`src/rtl/node_route_sequencer_if.sv`:
```
// Signal bundle for node_route_sequencer: sensor samples, route programming strobes and
// motion outputs, with a master view (stimulus side) and a slave view (the sequencer).
interface node_route_sequencer_if;
    logic [11:0] left_sensor;
    logic [11:0] center_sensor;
    logic [11:0] right_sensor;
    logic        start;
    logic        route_we;
    logic [3:0]  route_addr;
    logic [1:0]  route_data;
    logic [4:0]  route_len;
    logic [1:0]  cmd;
    logic [4:0]  node_count;
    logic        busy;
    logic        done;
    logic        turn_timeout;
    logic        led;
    logic [2:0]  state_dbg;

    // start and route_we are single-cycle strobes without a ready: each is taken on a
    // rising clk edge only while busy is low, and a strobe seen while busy is dropped.
    modport master (
        output left_sensor, center_sensor, right_sensor, start,
        output route_we, route_addr, route_data, route_len,
        input  cmd, node_count, busy, done, turn_timeout, led, state_dbg
    );

    modport slave (
        input  left_sensor, center_sensor, right_sensor, start,
        input  route_we, route_addr, route_data, route_len,
        output cmd, node_count, busy, done, turn_timeout, led, state_dbg
    );
endinterface

```
`src/rtl/node_route_sequencer.sv`:
```
// Line-following route sequencer: tracks the line, counts nodes and executes a stored
// table of straight/left/right/stop decisions, with blanking and bounded spin turns.
module node_route_sequencer #(
    parameter int TH              = 500,
    parameter int BLANK_CYCLES    = 3_125_000,
    parameter int TURN_MIN_CYCLES = 1_000_000,
    parameter int TURN_MAX_CYCLES = 6_250_000
) (
    input logic                   clk,
    input logic                   rst,
    node_route_sequencer_if.slave bus
);
    localparam int BW = $clog2(BLANK_CYCLES + 2);
    localparam int TW = $clog2(TURN_MAX_CYCLES + 2);

    localparam logic [11:0]   TH12       = 12'(TH);
    localparam logic [BW-1:0] BLANK_LOAD = BW'(BLANK_CYCLES);
    localparam logic [TW-1:0] TURN_MIN   = TW'(TURN_MIN_CYCLES);
    localparam logic [TW-1:0] TURN_LAST  = TW'(TURN_MAX_CYCLES - 1);

    localparam logic [1:0] CMD_STOP  = 2'b00;
    localparam logic [1:0] CMD_FWD   = 2'b01;
    localparam logic [1:0] CMD_SPINL = 2'b10;
    localparam logic [1:0] CMD_SPINR = 2'b11;

    localparam logic [1:0] R_STRAIGHT = 2'b00;
    localparam logic [1:0] R_LEFT     = 2'b01;
    localparam logic [1:0] R_RIGHT    = 2'b10;

    typedef enum logic [2:0] {
        S_IDLE   = 3'd0,
        S_FOLLOW = 3'd1,
        S_BLANK  = 3'd2,
        S_TURN   = 3'd3,
        S_DONE   = 3'd4
    } state_t;

    state_t          state;
    logic [4:0]      index;
    logic [4:0]      len_q;
    logic [BW-1:0]   blank_cnt;
    logic [TW-1:0]   turn_cnt;
    logic [1:0]      cmd_q;
    logic [4:0]      node_count_q;
    logic            busy_q;
    logic            done_q;
    logic            timeout_q;
    logic            led_q;
    logic [1:0]      route_tab [16];

    logic       node;
    logic       reacquire;
    logic       len_ok;
    logic [1:0] entry;

    assign node      = (bus.left_sensor > TH12) && (bus.center_sensor > TH12) &&
                       (bus.right_sensor > TH12);
    assign reacquire = (bus.center_sensor > TH12) && (bus.left_sensor <= TH12) &&
                       (bus.right_sensor <= TH12);
    assign len_ok    = (bus.route_len != 5'd0) && (bus.route_len <= 5'd16);
    assign entry     = route_tab[index[3:0]];

    // Table contents carry no reset; only the programming path may change them.
    always_ff @(posedge clk) begin
        if (bus.route_we && !busy_q) begin
            route_tab[bus.route_addr] <= bus.route_data;
        end
    end

    always_ff @(posedge clk or negedge rst) begin
        if (!rst) begin
            state        <= S_IDLE;
            index        <= 5'd0;
            len_q        <= 5'd0;
            blank_cnt    <= '0;
            turn_cnt     <= '0;
            cmd_q        <= CMD_STOP;
            node_count_q <= 5'd0;
            busy_q       <= 1'b0;
            done_q       <= 1'b0;
            timeout_q    <= 1'b0;
            led_q        <= 1'b0;
        end else begin
            case (state)
                S_IDLE, S_DONE: begin
                    if (bus.start && len_ok) begin
                        state        <= S_FOLLOW;
                        cmd_q        <= CMD_FWD;
                        busy_q       <= 1'b1;
                        done_q       <= 1'b0;
                        index        <= 5'd0;
                        node_count_q <= 5'd0;
                        timeout_q    <= 1'b0;
                        len_q        <= bus.route_len;
                    end
                end
                S_FOLLOW: begin
                    if (node) begin
                        index        <= index + 5'd1;
                        node_count_q <= node_count_q + 5'd1;
                        led_q        <= ~led_q;
                        case (entry)
                            R_STRAIGHT: begin
                                state     <= S_BLANK;
                                blank_cnt <= BLANK_LOAD;
                            end
                            R_LEFT: begin
                                state    <= S_TURN;
                                cmd_q    <= CMD_SPINL;
                                turn_cnt <= '0;
                            end
                            R_RIGHT: begin
                                state    <= S_TURN;
                                cmd_q    <= CMD_SPINR;
                                turn_cnt <= '0;
                            end
                            default: begin
                                state  <= S_DONE;
                                cmd_q  <= CMD_STOP;
                                busy_q <= 1'b0;
                                done_q <= 1'b1;
                            end
                        endcase
                    end
                end
                S_TURN: begin
                    // Reacquire is checked first so it wins over a same-cycle timeout.
                    if ((turn_cnt >= TURN_MIN) && reacquire) begin
                        state     <= S_BLANK;
                        cmd_q     <= CMD_FWD;
                        blank_cnt <= BLANK_LOAD;
                        turn_cnt  <= '0;
                    end else if (turn_cnt == TURN_LAST) begin
                        state     <= S_BLANK;
                        cmd_q     <= CMD_FWD;
                        blank_cnt <= BLANK_LOAD;
                        turn_cnt  <= '0;
                        timeout_q <= 1'b1;
                    end else begin
                        turn_cnt <= turn_cnt + TW'(1);
                    end
                end
                S_BLANK: begin
                    if (blank_cnt <= BW'(1)) begin
                        blank_cnt <= '0;
                        if (index == len_q) begin
                            state  <= S_DONE;
                            cmd_q  <= CMD_STOP;
                            busy_q <= 1'b0;
                            done_q <= 1'b1;
                        end else begin
                            state <= S_FOLLOW;
                        end
                    end else begin
                        blank_cnt <= blank_cnt - BW'(1);
                    end
                end
                default: begin
                    state  <= S_IDLE;
                    cmd_q  <= CMD_STOP;
                    busy_q <= 1'b0;
                    done_q <= 1'b0;
                end
            endcase
        end
    end

    assign bus.cmd          = cmd_q;
    assign bus.node_count   = node_count_q;
    assign bus.busy         = busy_q;
    assign bus.done         = done_q;
    assign bus.turn_timeout = timeout_q;
    assign bus.led          = led_q;
    assign bus.state_dbg    = state;
endmodule
```
`src/flat_wrapper.sv`:
```
// flat-port wrapper written by rule: the top's interface ports become plain ports
module node_route_sequencer_flat 
#(
    parameter int TH              = 500,
    parameter int BLANK_CYCLES    = 3_125_000,
    parameter int TURN_MIN_CYCLES = 1_000_000,
    parameter int TURN_MAX_CYCLES = 6_250_000
)
  (clk, rst, bus_left_sensor, bus_center_sensor, bus_right_sensor, bus_start, bus_route_we, bus_route_addr, bus_route_data, bus_route_len, bus_cmd, bus_node_count, bus_busy, bus_done, bus_turn_timeout, bus_led, bus_state_dbg);
  node_route_sequencer_if bus_i ();
  input logic clk;
  input logic rst;
  input wire logic [$bits(bus_i.left_sensor)-1:0] bus_left_sensor;
  input wire logic [$bits(bus_i.center_sensor)-1:0] bus_center_sensor;
  input wire logic [$bits(bus_i.right_sensor)-1:0] bus_right_sensor;
  input wire logic [$bits(bus_i.start)-1:0] bus_start;
  input wire logic [$bits(bus_i.route_we)-1:0] bus_route_we;
  input wire logic [$bits(bus_i.route_addr)-1:0] bus_route_addr;
  input wire logic [$bits(bus_i.route_data)-1:0] bus_route_data;
  input wire logic [$bits(bus_i.route_len)-1:0] bus_route_len;
  output wire logic [$bits(bus_i.cmd)-1:0] bus_cmd;
  output wire logic [$bits(bus_i.node_count)-1:0] bus_node_count;
  output wire logic [$bits(bus_i.busy)-1:0] bus_busy;
  output wire logic [$bits(bus_i.done)-1:0] bus_done;
  output wire logic [$bits(bus_i.turn_timeout)-1:0] bus_turn_timeout;
  output wire logic [$bits(bus_i.led)-1:0] bus_led;
  output wire logic [$bits(bus_i.state_dbg)-1:0] bus_state_dbg;
  assign bus_i.left_sensor = bus_left_sensor;
  assign bus_i.center_sensor = bus_center_sensor;
  assign bus_i.right_sensor = bus_right_sensor;
  assign bus_i.start = bus_start;
  assign bus_i.route_we = bus_route_we;
  assign bus_i.route_addr = bus_route_addr;
  assign bus_i.route_data = bus_route_data;
  assign bus_i.route_len = bus_route_len;
  assign bus_cmd = bus_i.cmd;
  assign bus_node_count = bus_i.node_count;
  assign bus_busy = bus_i.busy;
  assign bus_done = bus_i.done;
  assign bus_turn_timeout = bus_i.turn_timeout;
  assign bus_led = bus_i.led;
  assign bus_state_dbg = bus_i.state_dbg;
  node_route_sequencer #(.TH(TH), .BLANK_CYCLES(BLANK_CYCLES), .TURN_MIN_CYCLES(TURN_MIN_CYCLES), .TURN_MAX_CYCLES(TURN_MAX_CYCLES)) u_core (.clk(clk), .rst(rst), .bus(bus_i));
endmodule
```
`config.mk`:
```
export PLATFORM = ihp-sg13g2
export DESIGN_NAME = node_route_sequencer_flat
export DESIGN_NICKNAME = d
export VERILOG_FILES = /design/src/rtl/node_route_sequencer_if.sv /design/src/rtl/node_route_sequencer.sv /design/src/flat_wrapper.sv
export SDC_FILE = /design/constraint.sdc
export NUM_CORES = 1
export LEC_CHECK = 0
export BUFFER_PORTS_ARGS = -buffer_cell sg13g2_buf_2
export CORE_UTILIZATION = 55
export DETAILED_ROUTE_END_ITERATION = 6
export GPL_TIMING_DRIVEN = 0
export PLACE_DENSITY = 0.85
export SLEW_MARGIN = 25
export SYNTH_ARGS = -nofsm -noshare
export SYNTH_HDL_FRONTEND = slang
export SYNTH_SLANG_ARGS = --single-unit
```
`constraint.sdc`:
```
create_clock -name clk -period 1.9 [get_ports clk]
set_clock_uncertainty 0.05 [all_clocks]
set_input_delay 0 -clock clk [delete_from_list [all_inputs] [get_ports clk]]
set_output_delay 0 -clock clk [all_outputs]
set_load 0.1 [all_outputs]
```
Yosys cells after proc, flatten, opt, wreduce, memory -nomap -nowiden

Memory sizes are Yosys's and may differ from the RTL's.
Cells that the tools add are included.

Flip-flop bits (word level): 69
Latch bits: 0
Bits in writable memories: 32
Memory bits (read-only): 0
Bits of input ports: 51
Output and inout bits: 14
Logic and storage cells: 122
Memories kept: 1

Memory list:

| name             | depth | width | read ports | clocked after memory_dff | wr ports | line                       | text |
|---|---|---|---|---|---|---|---|
| u_core.route_tab | 16    | 2     | 1          | 0                        | 1        | node_route_sequencer.sv:49 | `logic [1:0] route_tab [16];` |

Add/subtract/negate cells: 4
Multiply operators: 0
Div/mod/pow operators: 0
Order comparisons: 8
Eq/ne operators: 19
Shift-type cells: 0
Mux-type cells: 49
Bitwise logic cells: 2
Reduce and logical (&&, ||, !) cells: 28

Operators by type and width:

| kind                    | number |
|---|---|
| $mux W22                | 5 |
| $mux W23                | 4 |
| $pmux W22 S3            | 1 |
| $pmux W23 S2            | 1 |
| $gt A12 B9 Y1 const B   | 3 |
| $le A12 B9 Y1 const B   | 2 |
| $add A23 B1 Y23 const B | 1 |
| $eq A23 B23 Y1 const B  | 1 |
| $ge A23 B20 Y1 const B  | 1 |
| $le A22 B1 Y1 const B   | 1 |
| $sub A22 B1 Y22 const B | 1 |
| $pmux W5 S2             | 2 |
| $mux W3                 | 6 |
| $mux W5                 | 3 |
| $mux W1                 | 14 |
| $mux W2                 | 6 |
| $ne A2 B1 Y1 const B    | 6 |
| $pmux W3 S4             | 1 |
| $reduce_and A4 Y1       | 3 |
| $reduce_and A6 Y1       | 2 |
| $add A5 B1 Y5 const B   | 2 |
| $logic_and A1 B1 Y1     | 8 |
| $ne A2 B2 Y1 const B    | 4 |
| $pmux W1 S4             | 2 |
| other kinds (23)        | 30 |

Logic depth before layout (Yosys ltp)

Gate-level depths: netlist (run 1).

Word-level depth: 6
Mapped depth: 12
Gate-level depth less buffers: 8

Worst setup path after synthesis (run 1)

OpenSTA, ideal clock, no wires.

Kind: flip-flop to flip-flop
Start: register u_core.state[0] (netlist: u_core.bus.state_dbg[0])
End: register u_core.node_count_q[4] (netlist: u_core.bus.node_count[4])
Setup time: 0.125 ns
Data arrival time: 1.599 ns
Required time: 1.725 ns
Setup slack: 0.126 ns
Cell stages (with the launch flop): 11
Buffers on the path: 2
Clock period less this slack: 1.774 ns
Path through: dfrbpq_1 -> buf_2 -> nand2b_1 -> nor2_1 -> inv_1 -> nor4_1 -> buf_2 -> nand4_1 -> nor2_1 -> xnor2_1 -> nor2_1

Cells in the longest elaborated chain, start to end: 4
Elaborated cells between the ends (all ways): 9
Classes of those cells: 4 x eq/ne; 1 x mux; 4 x reduce/logical

Ends and longest elaborated chain:

| item                                                                       | line                        | text |
|---|---|---|
| from (decl)                                                                | node_route_sequencer.sv:38  | `state_t state;` |
| from (signal assigned)                                                     | node_route_sequencer.sv:72  | `state <= S_IDLE;` |
| from (signal assigned)                                                     | node_route_sequencer.sv:87  | `state <= S_FOLLOW;` |
| from (signal assigned)                                                     | node_route_sequencer.sv:104 | `state <= S_BLANK;` |
| $eq A3 B3 Y1 / $logic_not A3 Y1 (equally long branches)                    | node_route_sequencer.sv:84  | `case (state)` |
| $reduce_or A2 Y1                                                           | node_route_sequencer.sv:84  |  |
| $ne A2 B1 Y1 (no source line) / $reduce_bool A2 Y1 (equally long branches) | --                          |  |
| $reduce_and A3 Y1 (no source line)                                         | --                          |  |
| to (signal assigned)                                                       | node_route_sequencer.sv:100 | `node_count_q <= node_count_q + 5'd1;` |
| to (decl)                                                                  | node_route_sequencer.sv:44  | `logic [4:0] node_count_q;` |

Parallel ways exist; a longest one is shown, timed or not.
A chain may end at the register's enable or synchronous reset.

Worst setup path in the final report (run 1)

Start: register u_core.index[2]
End: register u_core.turn_cnt[21]

Cells in the longest elaborated chain, start to end: 5
Elaborated cells between the ends (all ways): 6
Classes of those cells: 3 x eq/ne; 2 x reduce/logical; 1 x memory

Ends and longest elaborated chain:

| item                                                | line                        | text |
|---|---|---|
| from (decl)                                         | node_route_sequencer.sv:39  | `logic [4:0] index;` |
| from (signal assigned)                              | node_route_sequencer.sv:99  | `index <= index + 5'd1;` |
| $mem_v2 Z16 W2 (*)                                  | --                          |  |
| $eq A2 B1 Y1 / $eq A2 B2 Y1 (equally long branches) | node_route_sequencer.sv:102 | `case (entry)` |
| $reduce_or A2 Y1 (no source line) (*)               | --                          |  |
| $ne A2 B2 Y1 (no source line) (*)                   | --                          |  |
| $reduce_and A3 Y1 (no source line) (*)              | --                          |  |
| to (signal assigned)                                | node_route_sequencer.sv:140 | `turn_cnt <= turn_cnt + TW'(1);` |
| to (decl)                                           | node_route_sequencer.sv:42  | `logic [TW-1:0] turn_cnt;` |

Every way passes the cells marked *; elsewhere a longest branch is shown, timed or not.

==> results of run 1 <==
[cells in the mapped netlist, types with 13 or more instances]
cell	n	area (um2)
nand4_1	13	142
mux2_1	54	980
nor4_1	14	152
inv_1	46	250
a22oi_1	17	184
nand2_1	36	261
nand2b_1	13	118
and2_1	18	163
a21o_1	35	445
a21oi_1	18	163
nor2_1	38	276
o21ai_1	48	435
dfrbpq_1	101	4950
buf_1	17	123
nor3_1	28	254
[metal layers]
| metal | wire [um] | global-route usage, % | share of wire [%] | up-vias |
|---|---|---|---|---|
| Metal2 | 12600 | 29.2 | 57 | 2464 |
| Metal4 | 1610 | 0.481 | 7.3 | 4 |
| Metal5 | 33 | 0 | 0.15 | - |
| Metal3 | 7770 | 12.9 | 35 | 278 |
| Metal1 | - | - | - | 2531 |
[repair_timing]
action / CTS / global route
hold endpoints to repair: 35 / 0
pin swaps: 24 / 14
setup buffers: 42 / 17
endpoints found under the setup margin: 48 / 60
resized for setup: 33 / 31
hold buffers: 17 / 0
[stage by stage]
step           instance area (um2)  utilization [%]  power [W]  std cells
4_1_cts                      12500             69.6    0.00846        795
3_3_place_gp                 11000             61.3    0.00641        682
5_1_grt                      12700             70.6    0.00923        804
3_5_place_dp                 11200             62.5    0.00662        713
6_report                     12700             70.6    0.00882        804
2_1_floorplan                10500                -    0.00589        622
[final timing paths]
kind,startpoint,to,cells after the start
min in group asynchronous,rst,u_core.blank_cnt[17],3
max reg2reg,u_core.index[2],u_core.turn_cnt[21],14
min reg2reg,u_core.bus.led,u_core.bus.led,1
min,bus_route_we,u_core.route_tab[8][0],5
max,u_core.index[2],u_core.turn_cnt[21],14
max in group asynchronous,rst,u_core.bus.cmd[0],5
[critical path, cell delays in order (launching register included)]
cell and delay (ps):
dfrbpq_2 220, buf_8 90, mux2_1 160, a221oi_1 250
a22oi_1 130, buf_2 110, a21oi_2 90, buf_1 100
buf_2 90, nand3b_1 80, a21oi_2 130, buf_8 120
buf_16 80, o21ai_1 60, mux2_1 130
[kinds of logic after synthesis]
group,share of synthesized area (%)
other,0.0709
buffers and inverters,6.82
XOR/XNOR,1.70
AO/OA/AOI/OAI,13.0
multiplexers,11.4
AND/OR/NAND/NOR,18.7
flip-flops,48.3
[power by group through the flow]
stage                     Sequential [W]  Combinational [W]  Clock [W]
final                            0.00386            0.00378    0.00119
after global routing             0.00389            0.00405    0.00128
after CTS                        0.00384            0.00343    0.00120
after detailed placement         0.00387            0.00275          0
after global placement           0.00384            0.00257          0
after floorplan                  0.00415            0.00174          0
[registers in the layout, summed over array words and instances, names as in the netlist, 2 cells and up]
name	flops
u_core.route_tab	32
u_core.turn_cnt	23
u_core.blank_cnt	22
u_core.bus.node_count	5
u_core.index	5
u_core.len_q	5
u_core.bus.state_dbg	3
u_core.bus.cmd	2
[final cells by class]
type / count / share of cell area [%]
timing repair buffer: 156 / 13.8
sequential: 101 / 39.0
tie: 32 / 1.83
multi-input combinational: 406 / 36.7
buffer: 34 / 3.09
clock buffer: 17 / 3.09
inverter: 47 / 2.03
clock inverter: 11 / 0.472
==> reports/results.ini, run 1 <==
[outcome]
status = finished, violations left
failed_checks = max-fanout violations, negative setup slack

[pwr]
powerDensity_nw_per_um2 = 695
ir_worst_vdd_v = 0.00825
switchingPower_w = 0.00269
leakage_nw = 430
power_switching_share_pct = 30.5
p_seq_share_pct = 43.7
p_clk_share_pct = 13.5
p_int_w = 0.00613
comb_power_share_pct = 42.8

[setup_path]
startpoint_type = flip-flop
critPathKind = reg -> reg
cp-end-kind = flip-flop
arrival_ps = 2160
critPathMaxFanout = 8
worstPathRequired_ps = 2070
rrSetupSlack_ps = -90

[sta]
worstMarginPinSlew_ps = 366
grt_setup_unrepaired = yes
fmax_ghz = 0.502
fin_crit_sh_pct = 105
setup_violations = 42
hold_viol = 0
whs_ps = 16.9
min_period_ps = 1990
slew-limit-headroom_pct = 85.4
setup_slack_ps = -92.5
final-max-slew-violation-count = 0
drv_fanout = 1
tns_ps = -1990

[floorplan]
num_io_pins = 65
core_um2 = 18000
initial_core_util_pct = 57.0
chipWidth_um = 171
row_count = 35
die_height_um = 171
well_tap_count = 0
die-area_um2 = 29400

[layout]
multi_input_area_um2 = 4650
n_fill_cell = 770
areaGrowthSynthToFinish_pct = 24.0
layout_commonest_cell = dfrbpq_1
antenna_cells = 0
register_area_um2 = 4950
final_cell_mix = dfrbpq_1 (99), buf_2 (85), buf_1 (68), inv_1 (57), mux2_1 (54)
final_nets = 846
drive_above_1_share_pct = 18.4

[grt]
antenna_found_initial = 0
grt_max_degree = 17
grt_pass1_wl_mm = 34.1
grt_overflow_total = 0
grtUsageTotal_pct = 10.2
grt_pass1_vias = 5112

[route]
postRouteAntennaNets = 0
via_count = 5277
routedWlPerCell_um = 27.4
drt_iter0_markers = 519
route.detailed.drc = 0
drt-vias-per-instance = 6.56
wl_mm = 22.1
dr.pass1.iters = 5

[cts]
cts.clk_slew.worst_paths_ps = 40
cts_buffers = 17
h-tree-depth = 4
cts.path.max_buffers = 2
cts-root-buf = buf_4
insertion_delay_ps = 340
cts_sinks = 101
cts_tree = built

[worst_hold_path]
min_path_type = in -> reg

[synth]
synthCells = 591
synth.avg_cell_area_um2 = 17.3
ys.flop_type = dfrbpq_1
synth.cell_area_um2 = 10200
yosysWarnings = 1
synth.distinct_cells = 37
ys_ff_latch = 101
yosysSeqAreaShare_pct = 48.3

[placed_design]
hpwl_mm = 15.5
gp_congestion = 0.487
dp_slack_ps = -589
io_buffers = 60

[run]
drv_cap = 0

No activity file was read; power rests on OpenSTA's default activity.
==> run 2, diff against run 1 <==
- CELL_PAD_IN_SITES_DETAIL_PLACEMENT: not set -> 1
- CELL_PAD_IN_SITES_GLOBAL_PLACEMENT: not set -> 1
- CORE_UTILIZATION: 55 -> 48
- PLACE_DENSITY: 0.85 -> 0.9
- clock period: 1.9 -> 1.89 ns (I/O delays scaled with it)
==> run 2 against run 1 <==
Against the previous run: worst hold slack better by 19 ps; power is 11% higher; final cell count down 1.7%; die area increased by 12%; fmax shrank 12%; largest cell class unchanged; sequential share of layout area decreased by 0.48 points; the run still ends with max-fanout violations, negative setup slack unresolved; non-clock buffer count down 14; first-iteration DRC count fell by 7.7%.
==> reports/results.ini, run 2 (synthesized netlist as in run 1, its figures left out) <==
[outcome]
status = finished, violations left
failed_checks = max-fanout violations, negative setup slack

[pwr]
comb_power_share_pct = 40.2  ; -2.6 points
powerDensity_nw_per_um2 = 762  ; +9.7%
power_switching_share_pct = 31.7  ; +1.2 points
p_seq_share_pct = 39.8  ; -3.9 points
switchingPower_w = 0.00310  ; +15%
leakage_nw = 505  ; +17%
ir_worst_vdd_v = 0.0277  ; +240%
p_clk_share_pct = 20.0  ; +6.5 points
p_int_w = 0.00669  ; +9.1%

[worst_hold_path]
min_path_type = in -> reg

[cts]
cts-root-buf = buf_8
cts_sinks = 101  ; unchanged
cts_buffers = 17  ; unchanged
cts.path.max_buffers = 2  ; unchanged
h-tree-depth = 4  ; unchanged
cts.clk_slew.worst_paths_ps = 30  ; about the same
insertion_delay_ps = 300  ; -40 ps
cts_tree = built

[floorplan]
die_height_um = 181  ; +5.6%
chipWidth_um = 181  ; +5.6%
core_um2 = 20900  ; +16%
die-area_um2 = 32800  ; +12%
well_tap_count = 0  ; unchanged
row_count = 38  ; +8.6%
initial_core_util_pct = 49.0  ; -8.0 points
num_io_pins = 65  ; unchanged

[grt]
grt_pass1_vias = 5395  ; +5.5%
grt_max_degree = 17  ; unchanged
grt_overflow_total = 0  ; unchanged
grtUsageTotal_pct = 10.2  ; -0.018 points
antenna_found_initial = 0  ; unchanged
grt_pass1_wl_mm = 38.2  ; +12%

[sta]
tns_ps = -12540  ; -10550 ps
fin_crit_sh_pct = 120  ; +16 points
final-max-slew-violation-count = 0  ; unchanged
setup_violations = 51  ; +21%
grt_setup_unrepaired = yes
slew-limit-headroom_pct = 79.4  ; -6.0 points
drv_fanout = 1  ; unchanged
worstMarginPinSlew_ps = 516  ; +150 ps
setup_slack_ps = -386  ; -294 ps
fmax_ghz = 0.439  ; -12%
min_period_ps = 2280  ; +284 ps
hold_viol = 0  ; unchanged

[layout]
final_nets = 832  ; -1.7%
largest_reg_flops = 32  ; unchanged
register_area_um2 = 4950  ; about the same
drive_above_1_share_pct = 19.2  ; +0.83 points
areaGrowthSynthToFinish_pct = 25.5
n_fill_cell = 1339  ; +74%
multi_input_area_um2 = 4690  ; +0.82%
top_register = u_core.route_tab
layout_commonest_cell = dfrbpq_1
reg_top3 = u_core.route_tab (32), u_core.turn_cnt (23), u_core.blank_cnt (22)
antenna_cells = 0  ; unchanged
final_cell_mix = dfrbpq_1 (100), buf_2 (86), buf_1 (65), inv_1 (55), mux2_1 (53)

[route]
dr.pass1.iters = 5  ; unchanged
postRouteAntennaNets = 0  ; unchanged
route.detailed.drc = 0  ; unchanged
drt-vias-per-instance = 6.85  ; +4.4%
wl_mm = 26.9  ; +22%
drt_iter0_markers = 479  ; -7.7%
via_count = 5414  ; +2.6%
routedWlPerCell_um = 34.0  ; +24%

[placed_design]
dp_slack_ps = -645  ; -55.4 ps
gp_congestion = 0.483  ; -0.78%
io_buffers = 60  ; unchanged
hpwl_mm = 16.8  ; +8.5%

[setup_path]
arrival_ps = 2380  ; +220 ps
critPathMaxFanout = 8  ; unchanged
worstPathRequired_ps = 1990  ; -80 ps
startpoint_type = flip-flop
cp-end-kind = flip-flop
critPathKind = reg -> reg

[run]
drv_cap = 0  ; unchanged

-- run 2: per-layer routing --
layer | track usage, % | part of all wire, % | routed length [um] | vias up
Metal1 | - | - | - | 2512
Metal2 | 29.8 | 57 | 15300 | 2612
Metal3 | 12.7 | 34 | 9210 | 285
Metal4 | 0.383 | 8.8 | 2360 | 5
Metal5 | 0 | 0.097 | 26 | -
-- run 2: power groups by stage --
stage / combinational (W) / sequential, W / clock (W)
3_3_place_gp: 0.00262 / 0.00386 / 0
4_1_cts: 0.00356 / 0.00387 / 0.00196
5_1_grt: 0.00418 / 0.00394 / 0.00205
6_report: 0.00394 / 0.00390 / 0.00196
3_5_place_dp: 0.00283 / 0.00389 / 0
2_1_floorplan: 0.00175 / 0.00417 / 0
-- run 2: worst paths after layout --
kind | slack, ps | startpoint | to | cells after the start
setup / recovery | -390 | u_core.index[2] | u_core.blank_cnt[3] | 14
hold / removal | 40 | bus_route_addr[3] | u_core.route_tab[2][0] | 3
setup reg to reg | -390 | u_core.index[2] | u_core.blank_cnt[3] | 14
hold reg to reg | 240 | u_core.bus.led | u_core.bus.led | 1
max in group asynchronous | 1200 | rst | u_core.blank_cnt[13] | 4
min in group asynchronous | 260 | rst | u_core.bus.state_dbg[0] | 3
-- run 2: what timing repair did --
item                                    in CTS  in global routing
pin swaps                                   31                 15
endpoints found under the setup margin      52                 66
setup buffers                               37                 15
resized for setup                           46                 16
endpoints found under the hold margin       17                  0
gates cloned                                 0                  0
hold buffers                                 7                  0
-- run 2: layout make-up --
class | instances | area share, %
clock inverters | 11 | 0.466
inverters | 47 | 2.03
multi-input cells | 406 | 36.5
clock buffers | 17 | 5.83
tie cells | 32 | 1.81
repair buffers | 141 | 11.7
flip-flops and latches | 101 | 38.5
plain buffers | 35 | 3.09
-- run 2: worst max-delay path, stage by stage, from the launching register on --
cell and delay (ps):
dfrbpq_2 220, buf_16 90, buf_16 70, mux2_1 190, a221oi_1 250, o21ai_1 170, a21oi_2 120, buf_1 90
nand3_1 100, a221oi_1 230, buf_2 170, buf_8 90, buf_16 70, o21ai_1 70, a22oi_1 140
-- run 2: through the flow --
stage	cell area [um2]	utilization (%)	instances	hold slack, ps	power (W)
after detailed placement	11200	53.8	713	162	0.00671
after floorplan	10500	-	622	47.0	0.00592
after global placement	11000	52.7	682	154	0.00648
after global routing	12800	61.5	790	55.9	0.0102
final	12800	61.5	790	36.3	0.00979
after CTS	12700	60.9	784	23.7	0.00939
==> run 3, diff against run 2 <==
- SETUP_SLACK_MARGIN: not set -> 0.5
==> run 3 against run 2 <==
Against the previous run: the flow still finishes with violations (max-fanout violations, negative setup slack); count of clock-buffer cells in the layout up 4; non-clock buffer count up 51; die area unchanged; critical path type unchanged.
==> reports/results.ini, run 3 (synthesized netlist as in run 1, its figures left out) <==
[grt]
grt_use_metal4_pct = 0.930  ; +0.55 points
grt_max_degree = 17  ; unchanged
grt_overflow_total = 0  ; unchanged
grt_busiest_layer = Metal2
metal3_usage_pct = 14.1  ; +1.4 points
grt_pass1_vias = 5665  ; +5.0%
grt_pass1_wl_mm = 43.7  ; +14%
grt_use_metal2_pct = 34.9  ; +5.1 points
grtUsageTotal_pct = 11.8  ; +1.6 points
antenna_found_initial = 0  ; unchanged

[floorplan]
die-area_um2 = 32800  ; unchanged
num_io_pins = 65  ; unchanged
initial_core_util_pct = 49.0  ; unchanged
well_tap_count = 0  ; unchanged
chipWidth_um = 181  ; unchanged
row_count = 38  ; unchanged
die_height_um = 181  ; unchanged
core_um2 = 20900  ; unchanged

[setup_path]
worstPathRequired_ps = 2020  ; +30 ps
critPathKind = reg -> reg
worst_path_max_delay_cell = mux4_1
cp-end-kind = flip-flop
crit_top_cell = buf_16
arrival_ps = 2270  ; -110 ps
crit_path_cell_trace = buf_16 > buf_16 > buf_16 > buf_4 > buf_8 > mux4_1 > inv_2 > a22oi_1 > a21oi_2 > buf_2 > nand3b_1 > a21oi_2 > buf_2 > buf_8 > buf_16 > o21ai_1 > a21o_1
startpoint_type = flip-flop
critPathMaxStageDelay_ps = 210  ; -40 ps
critPathMaxFanout = 8  ; unchanged
rrSetupSlack_ps = -250  ; +140 ps
path_buf_inv = 10  ; +4
crit_family = buffers and inverters

[route]
dr.pass1.iters = 5  ; unchanged
route.detailed.drc = 0  ; unchanged
drt-vias-per-instance = 7.09  ; +3.5%
wl_mm = 33.2  ; +24%
via_count = 5992  ; +11%
drt_iter0_markers = 694  ; +45%
routedWlPerCell_um = 39.3  ; +16%
postRouteAntennaNets = 0  ; unchanged

[layout]
antenna_cells = 0  ; unchanged
layout_commonest_cell = buf_1
drive_above_1_share_pct = 24.3  ; +5.0 points
top_register = u_core.route_tab
reg_top3 = u_core.route_tab (32), u_core.turn_cnt (23), u_core.blank_cnt (22)
areaGrowthSynthToFinish_pct = 35.8
largest_reg_flops = 32  ; unchanged
final_cell_mix = buf_1 (95), dfrbpq_1 (90), buf_2 (85), inv_1 (54), mux2_1 (54)
final_nets = 883  ; +6.1%
stdcell_count = 845  ; +7.0%

[sta]
fin_crit_sh_pct = 113  ; -7.2 points
worstMarginPinSlew_ps = 523  ; +6.26 ps
min_period_ps = 2140  ; -137 ps
final-max-slew-violation-count = 0  ; unchanged
setup_violations = 49  ; -3.9%
grt_setup_unrepaired = yes
drv_fanout = 1  ; unchanged
hold_viol = 0  ; unchanged
fmax_ghz = 0.467  ; +6.4%
whs_ps = 41.0  ; +4.74 ps
slew-limit-headroom_pct = 79.2  ; -0.25 points
setup_slack_ps = -250  ; +137 ps

[cts]
cts.path.max_buffers = 2  ; unchanged
insertion_delay_ps = 310  ; about the same
cts_buffers = 17  ; unchanged
h-tree-depth = 4  ; unchanged
cts_sinks = 101  ; unchanged
cts-root-buf = buf_8
cts.clk_slew.worst_paths_ps = 30  ; about the same
cts_tree = built

[placed_design]
gp_congestion = 0.475  ; -1.6%
dp_cells = 712  ; -0.14%
dp_slack_ps = -645  ; -0.223 ps
io_buffers = 60  ; unchanged
hpwl_mm = 17.1  ; +1.4%

[pwr]
ir_worst_vdd_v = 0.00817  ; -71%
powerDensity_nw_per_um2 = 782  ; +2.6%
leakage_nw = 450  ; -11%

[outcome]
failed_checks = max-fanout violations, negative setup slack
status = finished, violations left

[run]
drv_cap = 0  ; unchanged

[worst_hold_path]
min_path_type = in -> reg

[run 3: cell type report]
cell class,instances,area [um2]
Clock buffer,21,778
Clock inverter,11,59.9
Inverter,47,274
Tie cell,32,232
Timing Repair Buffer,191,2280
Fill cell,1303,6980
Buffer,36,541
Sequential cell,101,4970
Multi-Input combinational cell,406,4780
[run 3: metrics by stage]
stage / TNS (ps) / power [W] / util (%) / instance area, um2
CTS: -168 / 0.00977 / 63.6 / 13300
global route: -9940 / 0.0113 / 66.6 / 13900
detailed placement: -23040 / 0.00683 / 54.4 / 11400
floorplan: 0 / 0.00602 / - / 10600
finish: -7390 / 0.0109 / 66.6 / 13900
global placement: 0 / 0.00657 / 53.4 / 11100
[run 3: worst paths after layout]
path                              startpoint                endpoint  cells past startpoint
max                          u_core.index[2]     u_core.turn_cnt[11]                     17
min                        bus_route_addr[1]  u_core.route_tab[7][0]                      4
max reg2reg                  u_core.index[2]     u_core.turn_cnt[11]                     17
min reg2reg                   u_core.bus.led          u_core.bus.led                      1
max in group asynchronous                rst         u_core.len_q[0]                      4
min in group asynchronous                rst      u_core.turn_cnt[2]                      2
[run 3: power by group]
part	switching, W	internal [W]	total, W
clock	0.000737	0.00131	0.00205
sequential	0.000304	0.00363	0.00394
combinational	0.00245	0.00244	0.00489
total	0.00349	0.00738	0.0109
[run 3: worst min-delay path, cell delays in order]
cell	delay, ps
buf_2	70
nand3_1	80
nor2b_1	80
mux2_1	100
[run 3: per-layer routing]
| layer | wire length (um) | vias up |
|---|---|---|
| Metal1 | - | 2622 |
| Metal2 | 18400 | 2965 |
| Metal3 | 11300 | 405 |
| Metal4 | 3500 | 0 |
| Metal5 | 0 | - |
[run 3: what timing repair did]
action	in CTS	in global routing
gates resized for setup	67	58
hold buffers	8	0
setup buffers	66	27
endpoints found under the setup margin	67	67
pin swaps	32	31
endpoints found under the hold margin	17	0
